===== src/rtl/cpu_pkg.sv =====
// Shared CPU definitions: datapath widths, fetch FSM states, the fetch
// bundle payload and the PC increment helper.
package cpu_pkg;

    localparam int unsigned ADDR_W = 16;
    localparam int unsigned DATA_W = 8;

    // Opcode presented before the first real fetch completes
    localparam logic [DATA_W-1:0] OPC_NOP = 8'hEA;

    typedef enum logic [2:0] {
        OP_REQ,
        OP_CAP,
        LEN,
        LO_REQ,
        LO_CAP,
        HI_REQ,
        HI_CAP,
        VALID
    } fetch_state_e;

    // Instruction bundle handed to execute
    typedef struct packed {
        logic [ADDR_W-1:0] pc;
        logic [DATA_W-1:0] opcode;
        logic [ADDR_W-1:0] operand;
    } fetch_bundle_t;

    // PC increment; wraps naturally from 16'hFFFF to 16'h0000
    function automatic logic [ADDR_W-1:0] pc_inc(input logic [ADDR_W-1:0] pc);
        return pc + ADDR_W'(1);
    endfunction

endpackage


===== src/rtl/cpu_fetch.sv =====
// Instruction fetch unit. Reads the opcode byte, asks the external decoder
// for the instruction length, reads up to two operand bytes and presents
// {instr_pc, opcode, instr_operand} to execute with a valid/ready handshake.
//
// Ports:
//   clk, rst          clock, asynchronous active-high reset
//   mem_rd_en/addr    read request to a synchronous memory
//   mem_rdata         read data, valid the cycle after mem_rd_en
//   opcode            registered opcode to the decoder
//   instr_length      decoder length (0/1 -> 1 byte, 2, 3)
//   pc_load/_value    redirect from execute, highest priority
//   halt              blocks new opcode fetches only
//   instr_valid/ready bundle handshake to execute
//   instr_pc          address of the bundle's opcode byte
//   instr_operand     {hi, lo} operand bytes, unfetched bytes are 0
module cpu_fetch
    import cpu_pkg::*;
#(
    parameter logic [ADDR_W-1:0] RESET_PC = 16'h0200
) (
    input  logic              clk,
    input  logic              rst,
    output logic              mem_rd_en,
    output logic [ADDR_W-1:0] mem_addr,
    input  logic [DATA_W-1:0] mem_rdata,
    output logic [DATA_W-1:0] opcode,
    input  logic [1:0]        instr_length,
    input  logic              pc_load,
    input  logic [ADDR_W-1:0] pc_load_value,
    input  logic              halt,
    output logic              instr_valid,
    input  logic              instr_ready,
    output logic [ADDR_W-1:0] instr_pc,
    output logic [ADDR_W-1:0] instr_operand
);

    fetch_state_e      r_state;
    logic [ADDR_W-1:0] r_pc;
    fetch_bundle_t     r_bundle;
    logic              r_need_hi;
    logic              r_valid;
    logic              w_req;

    // The read strobe is decoded from the current state so the memory sees
    // the request during the REQ cycle and returns data in the CAP cycle.
    // It is forced low while reset is asserted.
    assign w_req     = ((r_state == OP_REQ) && !halt) ||
                       (r_state == LO_REQ) || (r_state == HI_REQ);
    assign mem_rd_en = w_req && !rst;
    assign mem_addr  = r_pc;

    assign opcode        = r_bundle.opcode;
    assign instr_pc      = r_bundle.pc;
    assign instr_operand = r_bundle.operand;
    assign instr_valid   = r_valid;

    // Fetch sequencer; a redirect overrides every state and drops any
    // read data that is still in flight.
    always_ff @(posedge clk or posedge rst) begin
        if (rst) begin
            r_state   <= OP_REQ;
            r_pc      <= RESET_PC;
            r_bundle  <= '{pc: '0, opcode: OPC_NOP, operand: '0};
            r_need_hi <= 1'b0;
            r_valid   <= 1'b0;
        end else if (pc_load) begin
            r_pc    <= pc_load_value;
            r_state <= OP_REQ;
            r_valid <= 1'b0;
        end else begin
            case (r_state)
                OP_REQ: begin
                    if (!halt) begin
                        r_bundle.pc      <= r_pc;
                        r_bundle.operand <= '0;
                        r_state          <= OP_CAP;
                    end
                end
                OP_CAP: begin
                    r_bundle.opcode <= mem_rdata;
                    r_pc            <= pc_inc(r_pc);
                    r_state         <= LEN;
                end
                LEN: begin
                    // Decoder answers combinationally for the new opcode
                    r_need_hi <= (instr_length == 2'd3);
                    if (instr_length >= 2'd2) begin
                        r_state <= LO_REQ;
                    end else begin
                        r_valid <= 1'b1;
                        r_state <= VALID;
                    end
                end
                LO_REQ: begin
                    r_state <= LO_CAP;
                end
                LO_CAP: begin
                    r_bundle.operand[7:0] <= mem_rdata;
                    r_pc                  <= pc_inc(r_pc);
                    if (r_need_hi) begin
                        r_state <= HI_REQ;
                    end else begin
                        r_valid <= 1'b1;
                        r_state <= VALID;
                    end
                end
                HI_REQ: begin
                    r_state <= HI_CAP;
                end
                HI_CAP: begin
                    r_bundle.operand[15:8] <= mem_rdata;
                    r_pc                   <= pc_inc(r_pc);
                    r_valid                <= 1'b1;
                    r_state                <= VALID;
                end
                VALID: begin
                    if (instr_ready) begin
                        r_valid <= 1'b0;
                        r_state <= OP_REQ;
                    end
                end
                default: begin
                    r_valid <= 1'b0;
                    r_state <= OP_REQ;
                end
            endcase
        end
    end

endmodule


===== config.mk =====
export PLATFORM = ihp-sg13g2
export DESIGN_NAME = cpu_fetch
export DESIGN_NICKNAME = d
export VERILOG_FILES = /design/src/rtl/cpu_pkg.sv /design/src/rtl/cpu_fetch.sv
export SDC_FILE = /design/constraint.sdc
export NUM_CORES = 1
export LEC_CHECK = 0
export BUFFER_PORTS_ARGS = -buffer_cell sg13g2_buf_2
export CORE_UTILIZATION = 45
export DETAILED_ROUTE_END_ITERATION = 8
export PLACE_DENSITY = 0.74
export SLEW_MARGIN = 25
export SYNTH_ARGS = -nofsm -noshare
export SYNTH_HDL_FRONTEND = slang
export SYNTH_SLANG_ARGS = --single-unit

===== constraint.sdc =====
create_clock -name clk -period 1.8 [get_ports clk]
set_input_delay 0.36 -clock clk [delete_from_list [all_inputs] [get_ports clk]]
set_output_delay 0.36 -clock clk [all_outputs]
set_load 0.005 [all_outputs]

# After elaboration in Yosys (flattened, before gate mapping)
# Cells that the tools add are included.
# totals
out_inout_bits	58
rom_bits	0
input_bits	31
mem_count	0
ff_bits	61
latchBits	0
ramBits	0
elab_cells	60
# classes
n_eq_ne	13
mux	16
n_reduce_logical	19
bitwise	2
addsub	1
magnitude_cmp	1
div	0
shifts	0
n_mul	0
# ops
cell	count
$mux 16	3
$pmux 8 s2	2
$pmux 3 s8	1
$add 16x1->16 const B	1
$eq 3x3->1 const B	4
$mux 3	4
$ne 3x3->1 const B	4
$reduce_and 3->1	3
$eq 3x2->1 const B	2
$reduce_and 2->1	3
$reduce_bool 2->1	3
$reduce_bool 5->1	1
$mux 1	4
$pmux 1 s4	1
$reduce_and 4->1	1
$eq 3x1->1 const B	1
$logic_not 3->1	1
$reduce_or 3->1	1
$eq 2x2->1 const B	1
$ge 2x2->1 const B	1
$logic_and 1x1->1	2
$logic_not 1->1	2
$logic_or 1x1->1	2
$mux 2	1
other kinds (2)	3

# Longest topological paths before layout
# Gate-level depths: netlist of run 1.
# logic_depth
word_depth	5
depth_mapped	7
depth_no_buf	5

# Least setup slack after synthesis of run 1
# No wires, ideal clock.
# synth_timing
kind	reg-to-reg
startpoint	reg r_pc[6], in the netlist mem_addr[6]
endpoint	reg r_pc[14], in the netlist mem_addr[14]
path_slack_ns	0.678
arrival_time_ns	1.004
setup_ns	0.117
period_less_slack_ns	1.122
path_stages_with_launch	6
path_cell_list	dfrbpq_1 -> nand4_1 -> or3_2 -> nor4_2 -> xor2_1 -> mux2_1
# synth_via
elab_chain_cells	3
# synth_rtl
item	line_no	rtl
start, declared	cpu_fetch.sv:38	logic [ADDR_W-1:0] r_pc;
start signal, assigned	cpu_fetch.sv:67	r_pc <= pc_load_value;
start signal, assigned	cpu_fetch.sv:81	r_pc <= pc_inc(r_pc);
start signal, assigned	cpu_fetch.sv:99	r_pc <= pc_inc(r_pc);
$add 16x1->16	cpu_pkg.sv:31	return pc + ADDR_W'(1);
$mux 16	n/a	
$mux 16	cpu_fetch.sv:66	end else if (pc_load) begin
# Every way passes these cells. The select of a mux whose other input is x is not followed.
# A chain may end at the register's enable or synchronous reset.

# Worst setup path in the final report of run 1
# layout_timing
startpoint	reg r_state[2]
endpoint	out mem_rd_en
# layout_via
elab_chain_cells	5
# layout_rtl
item	line_no	rtl
start, declared	cpu_fetch.sv:37	fetch_state_e r_state;
start signal, assigned	cpu_fetch.sv:61	r_state <= OP_REQ;
start signal, assigned	cpu_fetch.sv:68	r_state <= OP_REQ;
start signal, assigned	cpu_fetch.sv:76	r_state <= OP_CAP;
$logic_not 3->1	cpu_fetch.sv:47	assign w_req = ((r_state == OP_REQ) && !halt) ||
$logic_and 1x1->1	cpu_fetch.sv:47	
$logic_or 1x1->1	cpu_fetch.sv:47	
$logic_or 1x1->1 (*)	cpu_fetch.sv:48	(r_state == LO_REQ) || (r_state == HI_REQ);
$logic_and 1x1->1 (*)	cpu_fetch.sv:49	assign mem_rd_en = w_req && !rst;
end, declared	cpu_fetch.sv:23	output logic mem_rd_en,
# Mark *: on every way between the ends. The rest lies on a longest branch, timed or not.

==> metrics.cfg, run 1 <==
[run_status]
status=complete, but fails checks
violations=fanout limit

[die]
dieArea_um2=20100
fp.dieH_um=142
core_um2=10900
start_util_pct=47.2
num_rows=27
io_pins=89
chipWidth_um=142
tap_cells=0

[yosys]
ys.flop_type=dfrbpq_1
ys_seq_elements=61
ys_types=29
synth_area_per_cell_um2=18.2
ys_seq_area_share_pct=58.2
syn-cell-area_um2=5130
syn_inst=282
syn_nets=313
synthTopCellsByArea=dfrbpq_1 58%, o21ai_1 7.1%, nand2_1 5.7%
yosysWarnings=1
synth_top_area_cell=dfrbpq_1
synth_top_area_share_pct=58.2

[place]
hpwl_mm=8.12
detailed_place.area_um2=6000
gp_congestion=0.515
io_buffers=88

[setup_path]
critPathRequiredTime_ns=1.44
crit_chain=buf_1 > xor2_1 > a22oi_1 > nor2_1 > buf_2
crit_family=buffers and inverters
critical_path_buf_inv_count=2
cpPeakStageDelay_ns=0.25
crit_path_end_kind=output pin
arrival_ns=1.14
slowest_stage=dfrbpq_1
cp_max_fo=7
startpoint_type=flip-flop
worstSetupPathType=reg -> out

[timing]
drv_fanout=1
slew_headroom_pct=85.8
slew_violations=0
rsz0062_at_grt=no
tns_ns=0
finalSetupViolCount=0
final_hold_viol_count=0
fmax_ghz=0.665
tightest_slew_ns=0.357
final.period_utilization_pct=83.6
fin_crit_ns=1.50
fin_skew_ns=0.00277

[detailed_routing]
metal2Wirelength_mm=6.18
drt_iter0_drc=129
highest_layer=Metal4
wl_metal3_mm=4.09
wirelength_mm=10.4
wl_per_cell_um=25.8
metal4_length_um=98
antenna_left=0
first_pass_iters=4
via_per_inst=5.56
dr_total_vias=2235
drc=0

[finish]
antenna_cells=0
area_growth_pct=24.8
finalInstanceArea_um2=6410
nNetsFinal=432
drive_gt1_share_pct=29.1
fillers=603

[min_path]
hold_class=in -> reg

[grt]
antenna_found_initial=0
track_usage_pct=7.43
grt_first_pass_wirelength_mm=16.4
grt_max_degree=17
grt_pass1_vias=2457
gr-total-overflow=0

[clock_tree]
cts_buffers=17
cts-resized-gates=0
cts_post_setup_buffers_inserted=0
cts.sinks=61
cts_hold_buf=0
path_clk_slew_ns=0.03
cts-root-buf=buf_4
htree_levels=4
clk_latency_ns=0.33
cts_tree=built
clock_path_buffers=2

[pwr]
powerDensity_nw_per_um2=626
ir_drop_uv=5920
p_leak_nw=314

[run]
drv_cap=0

-- stage by stage --
step	setup slack [ns]	instances	power, mW	utilization, %	hold slack, ns
after global routing	0.198	402	4.20	58.9	0.153
after CTS	0.287	402	4.05	58.9	0.170
after global placement	0.502	382	2.97	55.2	0.271
final	0.296	402	4.02	58.9	0.179
after floorplan	0.162	282	2.65	-	0.270
after detailed placement	0.450	382	2.99	55.2	0.277
-- cell usage after synthesis, types with 2 or more instances --
| library cell | count |
|---|---|
| nand2b_1 | 4 |
| xor2_1 | 4 |
| o21ai_1 | 40 |
| nor4_1 | 2 |
| xnor2_1 | 13 |
| nor2b_2 | 2 |
| a22oi_1 | 3 |
| and2_1 | 2 |
| buf_1 | 15 |
| nor2b_1 | 2 |
| nor2_1 | 11 |
| mux2_1 | 14 |
| dfrbpq_1 | 61 |
| nand4_1 | 2 |
| nor4_2 | 4 |
| a21oi_1 | 12 |
| nand3_1 | 11 |
| or2_1 | 2 |
| inv_1 | 23 |
| nor3_1 | 7 |
| nand2_1 | 40 |
-- registers in the layout, summed over array words and instances (netlist names) --
signal         count
instr_operand     16
instr_pc          16
mem_addr          16
opcode             8
r_state            3
instr_valid        1
r_need_hi          1
-- final cells by class --
type                       instances  area (µm²)  area share [%]
timing repair buffer             117        1010            15.8
multi-input combinational        181        1870            29.2
inverter                          23         125            1.95
clock buffer                      17         392            6.11
clock inverter                     3        16.3           0.255
sequential                        61        2990            46.6
-- per-layer routing --
layer   global-route usage [%]  up-vias
Metal5                       0        -
Metal1                       -     1229
Metal2                    20.4      980
Metal4                       0        0
Metal3                    10.5       26
-- where the power goes --
part	internal, mW	total (mW)	switching, mW
clock network	0.673	1.05	0.380
registers	2.24	2.36	0.123
logic	0.327	0.603	0.276
total	3.24	4.02	0.780
-- cell usage in the layout, fill, tap and decap left out, drive strengths merged --
master	n
buf	134
dfrbpq	61
nand2	40
o21ai	40
inv	26
mux2	15
xnor2	13
a21oi	12
nor2	11
nand3	11
nor3	8
nor4	6
nand2b	4
xor2	4
nor2b	4
a22oi	3
and2	2
or2	2
nand4	2
nand3b	1
or3	1
and3	1
a21o	1
-- cell families after synthesis --
| family | after synthesis | synth area share (%) |
|---|---|---|
| AND/OR/NAND/NOR | 93 | 16.3 |
| flip-flops | 61 | 58.2 |
| AO/OA/AOI/OAI | 56 | 10.1 |
| buffers and inverters | 40 | 5.30 |
| XOR/XNOR | 17 | 4.81 |
| multiplexers | 15 | 5.34 |
-- worst paths after layout --
path / from / end / slack [ns] / cells past startpoint
min in group asynchronous: rst / instr_operand[8] / 0.42 / 3
hold reg to reg: instr_operand[6] / instr_operand[6] / 0.28 / 2
setup reg to reg: r_state[0] / mem_addr[11] / 0.44 / 6
setup / recovery: r_state[2] / mem_rd_en / 0.30 / 5
max in group asynchronous: rst / instr_pc[13] / 1.04 / 4
hold / removal: mem_rdata[1] / opcode[1] / 0.18 / 2
Note: power is estimated with default switching activity, not from simulation.
==> run 2, diff against run 1 <==
==> constraint.sdc (replaced) <==
create_clock -name clk -period 1.6 [get_ports clk]
set_input_delay 0.32 -clock clk [delete_from_list [all_inputs] [get_ports clk]]
set_output_delay 0.32 -clock clk [all_outputs]
set_load 0.005 [all_outputs]
==> run 2 against run 1 <==
  * The run still ends with fanout limit unresolved
  * Largest power group unchanged
  * Wire length is 2.0% lower
  * Worst hold slack got worse by 0.039 ns
  * First-iteration DRC count fell by 21%
  * Flip-flop and latch count unchanged
  * Cell count grew 1.0%
  * Power grew 12%
  * Clock power is 12% higher
  * Sequential share of layout area shrank 0.22 points
  * Critical endpoint unchanged
  * Clock skew grew 0.00070 ns
  * Final area rose by 0.48%
  * Register-to-register slack got worse by 0.13 ns
  * Critical path type unchanged
==> metrics.cfg, run 2 (synthesis results as in run 1) <==
[die]
core_um2=10900  ; unchanged
chipWidth_um=142  ; unchanged
io_pins=89  ; unchanged
dieArea_um2=20100  ; unchanged
fp.dieH_um=142  ; unchanged
start_util_pct=47.2  ; unchanged
tap_cells=0  ; unchanged
num_rows=27  ; unchanged

[grt]
track_usage_pct=7.18  ; -0.25 points
grt_pass1_vias=2365  ; -3.7%
grt_first_pass_wirelength_mm=15.8  ; -3.5%
gr-total-overflow=0  ; unchanged
grt_max_degree=17  ; unchanged
antenna_found_initial=0  ; unchanged

[finish]
antenna_cells=0  ; unchanged
utilization_pct=59.2  ; +0.28 points
layout.cells.most_common_list=92 x buf_2, 61 x dfrbpq_1, 40 x nand2_1, 40 x o21ai_1, 29 x buf_1
area_growth_pct=25.4
nNetsFinal=436  ; +0.93%
instances_no_fill=406  ; +1.0%
drive_gt1_share_pct=29.1  ; -0.040 points
final_common_cell=buf_2
finalInstanceArea_um2=6440  ; +0.48%

[clock_tree]
cts_post_setup_buffers_inserted=0  ; unchanged
htree_levels=4  ; unchanged
clk_latency_ns=0.33  ; about the same
cts_hold_buf=0  ; unchanged
clock_path_buffers=2  ; unchanged
path_clk_slew_ns=0.03  ; about the same
cts-root-buf=buf_4
cts.sinks=61  ; unchanged
cts-resized-gates=0  ; unchanged
cts_tree=built
cts_buffers=17  ; unchanged

[detailed_routing]
drt_iter0_drc=102  ; -21%
via_per_inst=5.54  ; -0.36%
antenna_left=0  ; unchanged
first_pass_iters=4  ; unchanged
wl_per_cell_um=25.0  ; -2.9%
wirelength_mm=10.2  ; -2.0%
dr_total_vias=2249  ; +0.63%
drc=0  ; unchanged

[setup_path]
arrival_ns=1.14  ; about the same
cp_max_fo=7  ; unchanged
startpoint_type=flip-flop
worstSetupPathType=reg -> out
crit_path_end_kind=output pin
crit_chain=buf_1 > nor3_1 > a22oi_1 > nor2_1 > buf_2
critPathRequiredTime_ns=1.28  ; -0.16 ns
r2r-start=mem_addr[6]
rrSetupSlack_ns=0.31  ; -0.13 ns
cpPeakStageDelay_ns=0.24  ; about the same
rr_endpoint=mem_addr[14]
r2r_cells=5  ; -1
slowest_stage=dfrbpq_1

[pwr]
ir_drop_uv=8170  ; +38%
p_switching_uw=866  ; +11%
seqPwrFrac_pct=58.7  ; about the same
p_int_mw=3.64  ; +13%
powerDensity_nw_per_um2=700  ; +12%
switching_share_pct=19.2  ; -0.21 points
comb_power_share_pct=15.2  ; +0.2 points
p_leak_nw=317  ; +0.67%
power_frac_clock_pct=26.1  ; about the same

[timing]
drv_fanout=1  ; unchanged
slew_violations=0  ; unchanged
rsz0062_at_grt=no
final_hold_viol_count=0  ; unchanged
finalSetupViolCount=0  ; unchanged
fin_crit_ns=1.46
fin_skew_ns=0.00347  ; +0.000701 ns
tightest_slew_ns=0.356  ; -0.00107 ns
fin_hold_ws_ns=0.140  ; -0.0387 ns
final.period_utilization_pct=91.0
tns_ns=0  ; unchanged
slew_headroom_pct=85.8  ; about the same
fmax_ghz=0.687

[min_path]
whs_path_depth=2  ; unchanged
worstHoldStart=mem_rdata[1]
min_to=opcode[1]
hold_class=in -> reg

[place]
detailed_place.area_um2=6030  ; +0.51%
gp_congestion=0.506  ; -1.6%
io_buffers=88  ; unchanged
dpl.cell_count=386  ; +1.0%
hpwl_mm=8.19  ; +0.94%

[run_status]
status=complete, but fails checks
violations=fanout limit

[run]
drv_cap=0  ; unchanged

run 2: changes by cell type in the layout (fill, tap and decap cells not counted):
cell and change:
buf_1 +3, buf_2 +1
run 2: area by class of cell:
type | count | area [µm²]
Sequential cell | 61 | 2990
Clock buffer | 17 | 392
Inverter | 23 | 125
Multi-Input combinational cell | 181 | 1870
Timing Repair Buffer | 121 | 1050
Clock inverter | 3 | 16.3
Fill cell | 590 | 4430
run 2: through the flow:
| step | total power, mW | setup WS [ns] |
|---|---|---|
| final | 4.51 | 0.144 |
| after detailed placement | 3.37 | 0.282 |
| after CTS | 4.55 | 0.141 |
| after global placement | 3.35 | 0.341 |
| after floorplan | 2.99 | 0.00171 |
| after global routing | 4.71 | 0.0352 |
run 2: worst max-delay path by stage:
stage | from | endpoint | slack [ns] | cells past startpoint
2_1_floorplan | rst | instr_operand[0] | 0.002 | 1
3_3_place_gp | pc_load | mem_addr[8] | 0.34 | 7
3_5_place_dp | pc_load | mem_addr[8] | 0.28 | 7
4_1_cts | r_state[2] | mem_rd_en | 0.14 | 5
5_1_grt | r_state[2] | mem_rd_en | 0.04 | 5
6_report | r_state[2] | mem_rd_en | 0.14 | 5
run 2: worst max-delay path: cells and delay by family, from the launching register on:
| family | cells | cell delay (ns) |
|---|---|---|
| flops | 1 | 0.24 |
| compound gates | 1 | 0.12 |
| buf+inv | 2 | 0.24 |
| simple gates | 2 | 0.22 |
run 2: routing by layer:
metal	track usage [%]	routed length, µm	vias up
Metal3	10.9	4290	16
Metal4	0	74	0
Metal5	0	0	-
Metal1	-	-	1243
Metal2	18.7	5800	990
run 2: power groups by stage:
stage	registers (mW)	clock network, mW	logic (mW)
floorplan	2.65	0	0.337
global placement	2.66	0	0.688
detailed placement	2.67	0	0.700
CTS	2.65	1.19	0.704
global route	2.68	1.26	0.773
finish	2.65	1.18	0.684
==> run 3, diff against run 2 <==
--- a/config.mk
+++ b/config.mk
@@ -8,7 +8,7 @@
 export BUFFER_PORTS_ARGS = -buffer_cell sg13g2_buf_2
 export CORE_UTILIZATION = 45
 export DETAILED_ROUTE_END_ITERATION = 8
-export PLACE_DENSITY = 0.74
+export PLACE_DENSITY = 0.72
 export SLEW_MARGIN = 25
 export SYNTH_ARGS = -nofsm -noshare
 export SYNTH_HDL_FRONTEND = slang
==> run 3 against run 2 <==
  * The flow still finishes with violations (fanout limit)
  * Clock-buffer cell count unchanged
  * Global-route usage up 0.21 points
  * Final area grew 0.54%
  * Via count increased by 2.8%
  * Flip-flop and latch count did not move
  * Clock power barely moved
  * Core utilization is 0.32 points higher
  * Maximum frequency up 2.2%
  * Non-clock buffer count increased by 3
  * First-iteration DRC count increased by 41%
  * Combinational power about the same
  * Power about the same
==> metrics.cfg, run 3 (synthesis results as in run 1) <==
[grt]
grt_pass1_vias=2447  ; +3.5%
gr-total-overflow=0  ; unchanged
grt_max_degree=17  ; unchanged
track_usage_pct=7.38  ; +0.21 points
antenna_found_initial=0  ; unchanged
grt_first_pass_wirelength_mm=16.4  ; +3.7%

[timing]
final_hold_viol_count=0  ; unchanged
fmax_ghz=0.702  ; +2.2%
finalSetupViolCount=0  ; unchanged
slew_headroom_pct=85.4  ; -0.47 points
slew_violations=0  ; unchanged
finalWorstSetupSlack_ns=0.176  ; +0.0316 ns
drv_fanout=1  ; unchanged
tightest_slew_ns=0.367  ; +0.0118 ns
fin_skew_ns=0.00310  ; -0.000368 ns
final.period_utilization_pct=89.0  ; -2.0 points
tns_ns=0  ; unchanged
rsz0062_at_grt=no
fin_crit_ns=1.42  ; -0.0316 ns

[setup_path]
cp_max_fo=8  ; +1
worstSetupPathType=reg -> out
arrival_ns=1.10  ; -0.04 ns
crit_path_end_kind=output pin
cpPeakStageDelay_ns=0.22  ; -0.02 ns
crit_chain=buf_1 > xor2_1 > a22oi_1 > nor2_1 > buf_2
rr_endpoint=mem_addr[7]
slowest_stage=dfrbpq_1
startpoint_type=flip-flop
r2r-start=r_state[0]
r2r_cells=6  ; +1
rrSetupSlack_ns=0.31  ; about the same
startpoint=r_state[2]
critPathRequiredTime_ns=1.28  ; about the same

[clock_tree]
cts-resized-gates=0  ; unchanged
htree_levels=4  ; unchanged
clock_path_buffers=2  ; unchanged
cts_hold_buf=0  ; unchanged
clk_latency_ns=0.33  ; about the same
cts.sinks=61  ; unchanged
cts_tree=built
cts_buffers=17  ; unchanged
path_clk_slew_ns=0.03  ; about the same
cts-root-buf=buf_4
cts_post_setup_buffers_inserted=0  ; unchanged

[min_path]
min_to=opcode[1]
whs_path_depth=2  ; unchanged
hold_class=in -> reg
worstHoldStart=mem_rdata[1]

[place]
gp_congestion=0.500  ; -1.3%
detailed_place.area_um2=6070  ; +0.57%
pre_cts_ws_ns=0.325  ; +0.0432 ns
io_buffers=88  ; unchanged
hpwl_mm=8.28  ; +1.0%

[run_status]
status=complete, but fails checks
violations=fanout limit

[detailed_routing]
via_per_inst=5.66  ; +2.1%
first_pass_iters=4  ; unchanged
dr_total_vias=2313  ; +2.8%
drt_iter0_drc=144  ; +41%
wl_per_cell_um=25.3  ; +0.96%
wl_metal3_mm=4.39  ; +2.3%
metal2Wirelength_mm=5.80  ; about the same
wirelength_mm=10.3  ; +1.7%
antenna_left=0  ; unchanged
drc=0  ; unchanged
metal4_length_um=150  ; +100%

[die]
core_um2=10900  ; unchanged
tap_cells=0  ; unchanged
start_util_pct=47.2  ; unchanged
io_pins=89  ; unchanged
num_rows=27  ; unchanged
dieArea_um2=20100  ; unchanged
chipWidth_um=142  ; unchanged
fp.dieH_um=142  ; unchanged

[run]
drv_cap=0  ; unchanged

[finish]
nNetsFinal=439  ; +0.69%
utilization_pct=59.5  ; +0.32 points
final_common_cell=buf_2
layout.cells.most_common_list=90 x buf_2, 61 x dfrbpq_1, 40 x nand2_1, 40 x o21ai_1, 33 x buf_1
drive_gt1_share_pct=28.6  ; -0.46 points
area_growth_pct=26.1
antenna_cells=0  ; unchanged
finalInstanceArea_um2=6480  ; +0.54%

[pwr]
p_leak_nw=312  ; -1.4%
ir_drop_uv=10000  ; +23%
powerDensity_nw_per_um2=696  ; -0.55%

-- run 3: cell count changes in the layout (fill, tap and decap cells not counted) --
cell	change
buf_2	-2
buf_8	+1
buf_1	+4
-- run 3: worst max-delay path by stage --
| stage | end | cells past startpoint |
|---|---|---|
| after global routing | mem_rd_en | 5 |
| after floorplan | instr_operand[0] | 1 |
| after CTS | mem_rd_en | 5 |
| after global placement | mem_addr[14] | 5 |
| after detailed placement | mem_addr[7] | 6 |
| final | mem_rd_en | 5 |
-- run 3: routing by layer --
metal | GRT usage (%) | up-vias | share of wire, %
Metal5 | 0 | - | 0
Metal3 | 11.2 | 33 | 42
Metal2 | 19.3 | 1033 | 56
Metal1 | - | 1247 | -
Metal4 | 0 | 0 | 1.5
-- run 3: final cells by class --
| cell class | instances | area (µm²) |
|---|---|---|
| multi-input combinational | 181 | 1870 |
| timing repair buffer | 124 | 1080 |
| inverter | 23 | 125 |
| clock buffer | 17 | 392 |
| fill | 594 | 4400 |
| clock inverter | 3 | 16.3 |
| sequential | 61 | 2990 |
-- run 3: worst max-delay path, delay by kind of cell (launching register included) --
kind	cells	cell delay, ns
xor gates and xnor gates	1	0.15
DFF	1	0.22
AOI/OAI and AO/OA	1	0.08
and+or+nand+nor	1	0.07
buffers and inverters	2	0.26
-- run 3: per-stage QoR --
step / instances / total power, mW / hold WS [ns]
after floorplan: 282 / 2.99 / 0.270
after global placement: 389 / 3.35 / 0.271
after detailed placement: 389 / 3.37 / 0.278
after CTS: 409 / 4.55 / 0.136
after global routing: 409 / 4.72 / 0.122
final: 409 / 4.51 / 0.144
-- run 3: report_power, final --
| part | switching, mW | internal (mW) |
|---|---|---|
| Sequential | 0.135 | 2.52 |
| Combinational | 0.313 | 0.373 |
| Clock | 0.415 | 0.756 |
